$ cat src/rtl/decode_pkg.sv
// Shared widths, the R-type opcode and the decoded-bundle struct for the decode stage,
// plus the combinational field-extraction function.
package decode_pkg;

  localparam int DEC_INST_W  = 16;
  localparam int DEC_OP_W    = 4;
  localparam int DEC_REG_W   = 4;
  localparam int DEC_ADDR_W  = 8;
  localparam int DEC_NUM_OPS = 16;
  localparam logic [DEC_OP_W-1:0] DEC_RTYPE_OP = 4'b0011;

  typedef struct packed {
    logic [DEC_OP_W-1:0]   op;
    logic [DEC_REG_W-1:0]  reg0;
    logic [DEC_REG_W-1:0]  reg1;
    logic [DEC_REG_W-1:0]  reg2;
    logic [DEC_ADDR_W-1:0] addr;
    logic                  rtype;
    logic                  illegal;
  } dec_bundle_t;

  // illegal is left 0 here; the top fills it in when the check is built
  function automatic dec_bundle_t decode_fields(input logic [DEC_INST_W-1:0] inst,
                                                input logic [DEC_OP_W-1:0]   rtype_op);
    dec_bundle_t b;
    b      = '0;
    b.op   = inst[DEC_INST_W-1 -: DEC_OP_W];
    b.reg0 = inst[DEC_ADDR_W +: DEC_REG_W];
    if (b.op == rtype_op) begin
      b.reg1  = inst[2*DEC_REG_W-1:DEC_REG_W];
      b.reg2  = inst[DEC_REG_W-1:0];
      b.rtype = 1'b1;
    end else begin
      b.addr = inst[DEC_ADDR_W-1:0];
    end
    return b;
  endfunction

endpackage

$ cat src/rtl/decode_skid.sv
// Two-entry buffer (output register + skid entry) with registered in_ready,
// full throughput, flush and synchronous active-high reset.
module decode_skid #(
  parameter int W = 8
) (
  input  logic         clk,
  input  logic         rst,
  input  logic         flush,
  input  logic         in_valid,
  output logic         in_ready,
  input  logic [W-1:0] in_data,
  output logic         out_valid,
  input  logic         out_ready,
  output logic [W-1:0] out_data
);

  logic [W-1:0] out_q, out_d, skid_q, skid_d;
  logic         out_vld_q, out_vld_d, skid_vld_q, skid_vld_d, in_rdy_q, in_rdy_d;
  logic         acc, drn;

  assign acc = in_valid && in_rdy_q;
  assign drn = out_vld_q && out_ready;

  always_comb begin
    out_d      = out_q;
    out_vld_d  = out_vld_q;
    skid_d     = skid_q;
    skid_vld_d = skid_vld_q;
    if (flush) begin
      out_vld_d  = 1'b0;
      skid_vld_d = 1'b0;
    end else if (!out_vld_q || drn) begin
      // output slot frees up: skid has priority; acc cannot coincide with a full skid
      if (skid_vld_q) begin
        out_d      = skid_q;
        out_vld_d  = 1'b1;
        skid_vld_d = 1'b0;
      end else if (acc) begin
        out_d     = in_data;
        out_vld_d = 1'b1;
      end else begin
        out_vld_d = 1'b0;
      end
    end else if (acc) begin
      skid_d     = in_data;
      skid_vld_d = 1'b1;
    end
    in_rdy_d = !skid_vld_d;
  end

  always_ff @(posedge clk) begin
    if (rst) begin
      out_q      <= '0;
      skid_q     <= '0;
      out_vld_q  <= 1'b0;
      skid_vld_q <= 1'b0;
      in_rdy_q   <= 1'b0;
    end else begin
      out_q      <= out_d;
      skid_q     <= skid_d;
      out_vld_q  <= out_vld_d;
      skid_vld_q <= skid_vld_d;
      in_rdy_q   <= in_rdy_d;
    end
  end

  assign in_ready  = in_rdy_q;
  assign out_valid = out_vld_q;
  assign out_data  = out_q;

endmodule

$ cat src/rtl/decode_stage.sv
// Instruction decode stage: field extraction feeding a two-entry skid buffer.
// Define DECODE_ILLEGAL_EN to flag opcodes >= NUM_OPS on the illegal output.
module decode_stage
  import decode_pkg::*;
#(
  parameter int INST_W  = DEC_INST_W,
  parameter int OP_W    = DEC_OP_W,
  parameter int REG_W   = DEC_REG_W,
  parameter int ADDR_W  = DEC_ADDR_W,
  parameter logic [DEC_OP_W-1:0] RTYPE_OP = DEC_RTYPE_OP,
  parameter int NUM_OPS = DEC_NUM_OPS
) (
  input  logic              clk,
  input  logic              rst,
  input  logic              flush,
  input  logic              in_valid,
  output logic              in_ready,
  input  logic [INST_W-1:0] inst,
  output logic              out_valid,
  input  logic              out_ready,
  output logic [OP_W-1:0]   op,
  output logic [REG_W-1:0]  reg0,
  output logic [REG_W-1:0]  reg1,
  output logic [REG_W-1:0]  reg2,
  output logic [ADDR_W-1:0] addr,
  output logic              rtype,
  output logic              illegal
);

  if (INST_W != OP_W + REG_W + ADDR_W || ADDR_W < 2 * REG_W) begin : g_bad_fields
    $error("decode_stage: INST_W must equal OP_W+REG_W+ADDR_W and ADDR_W >= 2*REG_W");
  end
  // the bundle struct is sized from the package, so the widths must match it
  if (OP_W != DEC_OP_W || REG_W != DEC_REG_W || ADDR_W != DEC_ADDR_W) begin : g_bad_pkg
    $error("decode_stage: field widths must match decode_pkg");
  end

  dec_bundle_t dec_in, dec_out;

  always_comb begin
    dec_in = decode_fields(inst, RTYPE_OP);
`ifdef DECODE_ILLEGAL_EN
    dec_in.illegal = (32'(dec_in.op) >= NUM_OPS);
`endif
  end

  decode_skid #(.W($bits(dec_bundle_t))) u_skid (
    .clk      (clk),
    .rst      (rst),
    .flush    (flush),
    .in_valid (in_valid),
    .in_ready (in_ready),
    .in_data  (dec_in),
    .out_valid(out_valid),
    .out_ready(out_ready),
    .out_data (dec_out)
  );

  assign op    = dec_out.op;
  assign reg0  = dec_out.reg0;
  assign reg1  = dec_out.reg1;
  assign reg2  = dec_out.reg2;
  assign addr  = dec_out.addr;
  assign rtype = dec_out.rtype;
`ifdef DECODE_ILLEGAL_EN
  assign illegal = dec_out.illegal;
`else
  assign illegal = 1'b0;
`endif

endmodule

$ cat config.mk
export PLATFORM = ihp-sg13g2
export DESIGN_NAME = decode_stage
export DESIGN_NICKNAME = d
export VERILOG_FILES = /design/src/rtl/decode_pkg.sv /design/src/rtl/decode_skid.sv /design/src/rtl/decode_stage.sv
export SDC_FILE = /design/constraint.sdc
export NUM_CORES = 1
export LEC_CHECK = 0
export ABC_AREA = 1
export CAP_MARGIN = 20
export CORE_MARGIN = 22
export CORE_UTILIZATION = 35
export CTS_CLUSTER_DIAMETER = 40
export CTS_CLUSTER_SIZE = 8
export DETAILED_ROUTE_END_ITERATION = 6
export DONT_BUFFER_PORTS = 1
export SYNTH_ARGS = -nofsm -noshare
export SYNTH_HDL_FRONTEND = slang
export SYNTH_SLANG_ARGS = --single-unit
$ cat constraint.sdc
create_clock -name clk -period 1.1 [get_ports clk]
set_input_delay 0.165 -clock clk [delete_from_list [all_inputs] [get_ports clk]]
set_output_delay 0.165 -clock clk [all_outputs]
set_load 0.02 [all_outputs]
==> results of run 1 <==
## logic make-up after synthesis
| group | after synthesis | synth area share |
|---|---|---|
| flops | 53 | 0.498 |
| other cells | 2 | 0.00279 |
| buf+inv | 41 | 0.0728 |
| compound gates | 44 | 0.0787 |
| simple gates | 216 | 0.347 |
## placed cells by master (no fill, tap or decap)
cell type,Yosys,routed
nor3_1,13,13
buf_4,0,11
buf_8,6,4
dfrbpq_1,53,53
a21oi_1,29,29
tiehi,1,53
nand4_1,16,16
inv_2,2,2
nor2_2,1,1
o21ai_1,13,13
nor3_2,1,1
dlygate4sd3_1,0,3
tielo,1,1
nand2_2,13,14
nand2b_1,25,25
buf_2,6,10
nor4_1,5,5
nand3_1,1,1
a21oi_2,2,2
buf_1,12,34
inv_1,15,18
nor2b_1,20,20
nor2_1,59,59
nand2_1,62,61
## critical path, stage by stage, from the launching register on
cell	delay, ns
dfrbpq_1	0.19
nand2_2	0.08
buf_2	0.14
buf_1	0.17
nand4_1	0.14
nor2_1	0.11
nor2_1	0.05
## repair_timing
action / CTS / global route
hold buffers: 3 / 0
endpoints found under the setup margin: 0 / 28
setup buffers: 0 / 5
resized for setup: 0 / 6
hold endpoints to repair: 14 / 0
## where the power goes
part	internal, W	switching, W	total (W)
sequential	0.00266	0.0000481	0.00271
clock	0.000310	0.000413	0.000723
combinational	0.0000864	0.000131	0.000218
## metrics by stage
step	power, W	area, µm²	hold WS (ns)	setup slack, ns	std cells
finish	0.00365	5970	0.0320	0.106	449
global route	0.00378	5970	0.00343	0.00134	449
CTS	0.00368	5890	0.0210	0.0351	442
detailed placement	0.00295	5690	0.232	0.0588	427
global placement	0.00294	5690	0.230	0.104	427
floorplan	0.00290	5590	0.223	0.117	408
## per-layer routing
layer	GRT usage	wire length (µm)
Metal5	0	0
Metal3	0.0790	4500
Metal4	0	84
Metal2	0.126	5380
## final cells by class
class	instances	area, µm²	share of cell area
Clock buffer	9	131	0.0219
Clock inverter	3	16.3	0.00274
Inverter	17	96.2	0.0161
Multi-Input combinational cell	260	2220	0.373
Sequential cell	53	2600	0.435
Tie cell	54	392	0.0657
Timing Repair Buffer	53	510	0.0855
## registers in the layout, summed over array words and instances, names as in the netlist
register / cells
u_skid.in_ready: 1
u_skid.out_data: 25
u_skid.out_valid: 1
u_skid.skid_q: 25
u_skid.skid_vld_q: 1
## final timing paths
path         slack, ns                               end                           from  cells past startpoint
min reg2reg       0.31     u_skid.skid_q[1]$_SDFFE_PP0P_  u_skid.skid_q[1]$_SDFFE_PP0P_                      2
max reg2reg       0.11  u_skid.out_data[11]$_SDFFE_PP0P_  u_skid.out_valid$_SDFFE_PP0P_                      6
max               0.11  u_skid.out_data[11]$_SDFFE_PP0P_  u_skid.out_valid$_SDFFE_PP0P_                      6
min               0.03    u_skid.skid_q[20]$_SDFFE_PP0P_                       inst[10]                      2
==> results_dict.tcl, run 1 <==
set metrics [dict create \
    status "complete, no violations" \
    vias 2426 \
    finalHoldViolCount 0 \
    tap-cell-count 0 \
    cts_root_buf "buf_4" \
    yosysUniqueCellTypes 22 \
    clockBufferDepth 2 \
    io_buffer_count 0 \
    routed_wl_mm 9.97 \
    avgSynthCellArea_um2 14.6 \
    die_area_mm2 0.0276 \
    arrival_ns 1.12 \
    synth_seq_cells 53 \
    cp.required_ns 1.22 \
    insertion_delay_ns 0.24 \
    cts_buffers 9 \
    cts.sinks 53 \
    syn_to_final_growth_pct 14.5 \
    synth_top_cell_area_share 0.498 \
    worst_setup_hold_path_clk_slew_ns 0.05 \
    ant_nets 0 \
    drtIter0Drc 117 \
    ys_seq_area_frac 0.498 \
    ir_drop_v 0.00760 \
    antennaDiodeCount 0 \
    fillers 954 \
    via_per_inst 5.40 \
    maxCapViolCount 0 \
    yosys-top-cells-count "nand2_1, nor2_1, dfrbpq_1, a21oi_1, nand2b_1" \
    yosys_warnings 1 \
    tightestPinTransition_ns 0.207 \
    worst_setup_path_start_kind "flop" \
    grt-ovfl-total 0 \
    fin_nets 469 \
    worstSetupPathType "reg2reg" \
    synth_flop_cell "dfrbpq_1" \
    start_util 0.353 \
    netlist_instances 356 \
    core_area_mm2 0.0147 \
    gp_congestion 0.494 \
    cts_tree "built" \
    drv_fanout 0 \
    finClkSkew_ns 0.00966 \
    p_per_area_mw_per_mm2 612 \
    maxSlewViolCount 0 \
    tns_ns 0 \
    antenna_found_initial 0 \
    post-dp-hpwl_mm 7.81 \
    syn_area_mm2 0.00521 \
    grt_max_degree 15 \
    row_count 32 \
    hp-class "in2reg" \
    finish.utilization 0.405 \
    wl_per_cell_um 22.2 \
    finalSetupViolCount 0 \
    layout-drive-gt1-share 0.100 \
    slew_headroom 0.917 \
    dr.pass1.iters 4 \
    pin_count 49 \
    grt_pass1_wl_mm 15.6 \
    cts_max_level 3 \
    grt_pass1_vias 2479 \
    yosysTopAreaCell "dfrbpq_1" \
    die_h_um 166 \
    fmax_mhz 1010 \
    p_leak_nw 567 \
    fin_crit_ns 0.994 \
    rsz0062_at_grt "false" \
    gr-usage-all-layers 0.0499 \
    synthTopCellsByArea "dfrbpq_1, nand2_1, nor2_1" \
    drc 0 \
    critPathMaxFanout 8 \
    synth.most_common_cell "nand2_1" \
    die_width_um 166 \
    worstSetupEndpointType "flop" \
    fin_crit_sh 0.904 \
]
No activity file was read; power rests on OpenSTA's default activity.
==> run 2: changes to the inputs <==
--- a/config.mk
+++ b/config.mk
@@ -9,6 +9,7 @@
 export CAP_MARGIN = 20
 export CORE_MARGIN = 22
 export CORE_UTILIZATION = 35
+export CTS_BUF_LIST = sg13g2_buf_2
 export CTS_CLUSTER_DIAMETER = 40
 export CTS_CLUSTER_SIZE = 8
 export DETAILED_ROUTE_END_ITERATION = 6
==> results_dict.tcl, run 2 (synthesized netlist as in run 1, its figures left out) <==
set metrics [dict create \
    routed_wl_mm 10.5 \
    slew_headroom 0.916 \
    layout_common_cells "nand2_1, nor2_1, tiehi, dfrbpq_1, buf_1" \
    ir_drop_v 0.00788 \
    tightestPinTransition_ns 0.211 \
    wl_per_cell_um 22.4 \
    maxSlewViolCount 0 \
    start_util 0.353 \
    cts_max_level 3 \
    wl_metal4_um 146 \
    maxCapViolCount 0 \
    placed_area_mm2 0.00569 \
    io_buffer_count 0 \
    cts_buffers 9 \
    drv_fanout 0 \
    finClkSkew_ns 0.0211 \
    holdPathStages 2 \
    core_area_mm2 0.0147 \
    placed_cells 427 \
    final_common_cell "nand2_1" \
    fin_crit_ns 0.989 \
    hp-class "in2reg" \
    critPathMaxFanout 8 \
    antennaDiodeCount 0 \
    gr-usage-all-layers 0.0517 \
    p_leak_nw 556 \
    grt_pass1_wl_mm 16.0 \
    pin_count 49 \
    worstSetupEndpointType "flop" \
    antenna_found_initial 0 \
    metal2_length_mm 5.55 \
    fin_ws_ns 0.111 \
    cts.sinks 53 \
    die_area_mm2 0.0276 \
    cts_root_buf "buf_2" \
    finalSetupViolCount 0 \
    finalHoldViolCount 0 \
    tns_ns 0 \
    drtIter0Drc 109 \
    cts_tree "built" \
    regArea_mm2 0.00260 \
    grt_pass1_vias 2541 \
    worst_setup_path_start_kind "flop" \
    arrival_ns 1.15 \
    gp_congestion 0.494 \
    multiInputGateArea_mm2 0.00222 \
    via_per_inst 5.42 \
    clockBufferDepth 2 \
    status "complete, no violations" \
    insertion_delay_ns 0.29 \
    die_width_um 166 \
    fillers 947 \
    grt-ovfl-total 0 \
    tap-cell-count 0 \
    syn_to_final_growth_pct 19.0 \
    fin_nets 487 \
    fmax_mhz 1010 \
    r2r_cells 8 \
    layout.cells.non_filler 467 \
    cp.required_ns 1.26 \
    place_ws_ns 0.0588 \
    drc 0 \
    die_h_um 166 \
    row_count 32 \
    post-dp-hpwl_mm 7.81 \
    worstSetupPathType "reg2reg" \
    final_cell_area_mm2 0.00620 \
    vias 2529 \
    layout-drive-gt1-share 0.0985 \
    fin_crit_sh 0.899 \
    grt_max_degree 16 \
    worst_setup_hold_path_clk_slew_ns 0.08 \
    ant_nets 0 \
    dr.pass1.iters 4 \
    p_per_area_mw_per_mm2 569 \
    wl_metal3_mm 4.75 \
    rsz0062_at_grt "false" \
]
-- run 2: critical path, cell delays in order (launching register included) --
cell and delay [ns]:
dfrbpq_1 0.21, nand2_2 0.08, nand2_2 0.08, nand3_1 0.10
buf_2 0.13, buf_2 0.11, nand2b_1 0.05, nand2_1 0.05
nor2_1 0.07
-- run 2: worst paths after layout --
path,slack (ns),to,startpoint
worst min-delay path,0.01,u_skid.skid_q[14]$_SDFFE_PP0P_,inst[4]
worst max register to register,0.11,u_skid.out_data[21]$_SDFFE_PP0P_,u_skid.in_ready$_SDFF_PP0_
worst max-delay path,0.11,u_skid.out_data[21]$_SDFFE_PP0P_,u_skid.in_ready$_SDFF_PP0_
worst min register to register,0.31,u_skid.skid_q[1]$_SDFFE_PP0P_,u_skid.skid_q[1]$_SDFFE_PP0P_
-- run 2: timing repair --
item,in CTS,in global routing
endpoints found under the setup margin,0,34
hold buffers,16,4
endpoints found under the hold margin,23,4
setup buffers,0,6
resized for setup,0,7
-- run 2: cell type report --
type | count | share of cell area
flip-flops and latches | 53 | 0.419
clock buffers | 9 | 0.0132
inverters | 17 | 0.0155
repair buffers | 71 | 0.128
tie cells | 54 | 0.0632
clock inverters | 3 | 0.00263
multi-input cells | 260 | 0.359
-- run 2: per-layer routing --
layer / vias up / global-route usage / part of all wire
Metal1: 1353 / - / -
Metal4: 2 / 0 / 0.014
Metal3: 41 / 0.0829 / 0.45
Metal5: - / 0 / 0.0012
Metal2: 1133 / 0.129 / 0.53
-- run 2: where the power goes --
part / switching, W / internal [W]
Sequential: 0.0000483 / 0.00264
Clock: 0.000411 / 0.000171
Combinational: 0.000141 / 0.000119
Total: 0.000601 / 0.00293
-- run 2: stage by stage --
| stage | power (W) | hold slack (ns) | util |
|---|---|---|---|
| floorplan | 0.00290 | 0.223 | - |
| global placement | 0.00294 | 0.230 | 0.386 |
| detailed placement | 0.00295 | 0.232 | 0.386 |
| CTS | 0.00354 | 0.00264 | 0.410 |
| global route | 0.00365 | 0.00678 | 0.421 |
| finish | 0.00353 | 0.0148 | 0.421 |
==> run 3: changes to the inputs <==
--- a/config.mk
+++ b/config.mk
@@ -5,7 +5,6 @@
 export SDC_FILE = /design/constraint.sdc
 export NUM_CORES = 1
 export LEC_CHECK = 0
-export ABC_AREA = 1
 export CAP_MARGIN = 20
 export CORE_MARGIN = 22
 export CORE_UTILIZATION = 35
==> results_dict.tcl, run 3 <==
set metrics [dict create \
    synth_flop_cell "dfrbpq_1" \
    hold_end "u_skid.out_data[15]$_SDFFE_PP0P_" \
    grt_pass1_wl_mm 13.9 \
    rsz0062_at_grt "false" \
    synthTopCellsByArea "dfrbpq_1, a21oi_1, nand2_1" \
    fmax_mhz 1010 \
    yosys-top-cells-count "dfrbpq_1, a21oi_1, nand2_1" \
    pin_count 49 \
    yosysUniqueCellTypes 26 \
    cts_tree "built" \
    synth_top_cell_area_share 0.579 \
    maxCapViolCount 0 \
    layout_common_cells "dfrbpq_1, tiehi, a21oi_1, nand2_1, buf_1" \
    worstSetupPathType "reg2reg" \
    crit_chain "a21o_1 -> and3_2 -> buf_1 -> o21ai_1 -> a21oi_1" \
    die_width_um 157 \
    antennaDiodeCount 0 \
    hp-start "inst[5]" \
    yosys_warnings 1 \
    wl_per_cell_um 26.3 \
    worstSetupEndpointType "flop" \
    clockBufferDepth 2 \
    gp_congestion 0.488 \
    die_h_um 157 \
    ys_seq_area_frac 0.579 \
    layout-drive-gt1-share 0.0653 \
    slowest_delay_ns 0.25 \
    critPathMaxFanout 7 \
    regToRegStartpoint "u_skid.skid_vld_q$_SDFF_PP0_" \
    fin_crit_ns 0.988 \
    finalPower_w 0.00345 \
    r2r_cells 5 \
    yosysTopAreaCell "dfrbpq_1" \
    hp-class "in2reg" \
    via_per_inst 5.71 \
    core_area_mm2 0.0124 \
    finalHoldViolCount 0 \
    r2r_slack_ns 0.11 \
    worst_setup_hold_path_clk_slew_ns 0.09 \
    synth_seq_cells 53 \
    cts.sinks 53 \
    cts_root_buf "buf_2" \
    p_leak_nw 455 \
    row_count 29 \
    routed_wl_mm 9.25 \
    tap-cell-count 0 \
    rr_endpoint "u_skid.out_data[16]$_SDFFE_PP0P_" \
    fin_ws_ns 0.112 \
    io_buffer_count 0 \
    drtIter0Drc 95 \
    holdPathStages 2 \
    place_ws_ns 0.100 \
    worst_setup_path_start_kind "flop" \
    drc 0 \
    syn_to_final_growth_pct 19.5 \
    netlist_instances 256 \
    cp.required_ns 1.25 \
    finalSetupViolCount 0 \
    cts_setup_buffers 0 \
    insertion_delay_ns 0.28 \
    ant_nets 0 \
    grt_max_degree 35 \
    fin_nets 372 \
    finClkSkew_ns 0.0134 \
    cts_max_level 3 \
    start_util 0.363 \
    cp_top_family "compound AO/OA/AOI/OAI gates" \
    grt-ovfl-total 0 \
    arrival_ns 1.14 \
    post-dp-hpwl_mm 6.52 \
    ir_drop_v 0.00473 \
    grt_pass1_vias 2076 \
    vias 2009 \
    maxSlewViolCount 0 \
    status "complete, no violations" \
    antenna_found_initial 0 \
    gr-usage-all-layers 0.0525 \
    die_area_mm2 0.0247 \
    synth.most_common_cell "dfrbpq_1" \
    tns_ns 0 \
    syn_area_mm2 0.00449 \
    tightestPinTransition_ns 0.205 \
    cts_buffers 9 \
    slew_headroom 0.918 \
    critPathBufInv 1 \
    dr.pass1.iters 4 \
    slowest_stage "dfrbpq_1" \
    drv_fanout 0 \
    fin_crit_sh 0.899 \
    p_per_area_mw_per_mm2 643 \
    avgSynthCellArea_um2 17.5 \
]
-- run 3: cell count changes after synthesis, sizes merged, moves of 18 or more --
| cell | change |
|---|---|
| nor2 | -42 |
| nor2b | -18 |
| nand2 | -38 |
| nand2b | -22 |
-- run 3: layout make-up --
class                           instances  area [µm²]
Clock buffer                            9        81.6
Sequential cell                        53        2600
Timing Repair Buffer                   52         593
Tie cell                               54         392
Fill cell                             766        7000
Multi-Input combinational cell        179        1670
Inverter                                2        10.9
Clock inverter                          3        16.3
-- run 3: per-layer routing --
metal   track usage  up-vias  routed length [µm]
Metal5            0        -                   0
Metal4            0        0                 160
Metal3       0.0843       23                4170
Metal1            -     1074                   -
Metal2        0.131      912                4920
-- run 3: cell families (layout without fill, tap and decap cells) --
group / Yosys count / count (layout) / share of synthesized area
simple gates: 91 / 91 / 0.170
compound gates: 80 / 80 / 0.170
flops: 53 / 53 / 0.579
buf+inv: 22 / 66 / 0.0457
mux: 8 / 8 / 0.0324
other cells: 2 / 54 / 0.00324
-- run 3: power by group --
part	switching [W]	internal (W)	total (W)
logic	0.000106	0.0000863	0.000192
clock network	0.000405	0.000171	0.000576
registers	0.0000475	0.00263	0.00268
-- run 3: timing repair --
action | CTS | global route
endpoints found under the setup margin | 0 | 15
hold endpoints to repair | 34 | 6
gates resized for setup | 0 | 3
hold buffers | 17 | 4
-- run 3: worst max-delay path by stage --
stage	startpoint	to	slack [ns]	depth (start not counted)
after floorplan	u_skid.in_ready$_SDFF_PP0_	u_skid.out_data[21]$_SDFFE_PP0P_	0.12	6
after global placement	out_ready	u_skid.skid_q[22]$_SDFFE_PP0P_	0.13	5
after detailed placement	u_skid.skid_vld_q$_SDFF_PP0_	u_skid.out_data[4]$_SDFFE_PP0P_	0.10	5
after CTS	u_skid.skid_vld_q$_SDFF_PP0_	u_skid.out_data[4]$_SDFFE_PP0P_	0.05	5
after global routing	u_skid.out_valid$_SDFFE_PP0P_	u_skid.skid_q[3]$_SDFFE_PP0P_	0.004	5
final	u_skid.skid_vld_q$_SDFF_PP0_	u_skid.out_data[16]$_SDFFE_PP0P_	0.11	5
-- run 3: per-stage QoR --
step | hold slack [ns] | cells | instance area [µm²] | util
5_1_grt | 0.00286 | 352 | 5360 | 0.434
3_5_place_dp | 0.236 | 314 | 4880 | 0.395
2_1_floorplan | 0.271 | 308 | 4860 | -
6_report | 0.0383 | 352 | 5360 | 0.434
4_1_cts | 0.000105 | 343 | 5260 | 0.425
3_3_place_gp | 0.236 | 314 | 4880 | 0.395
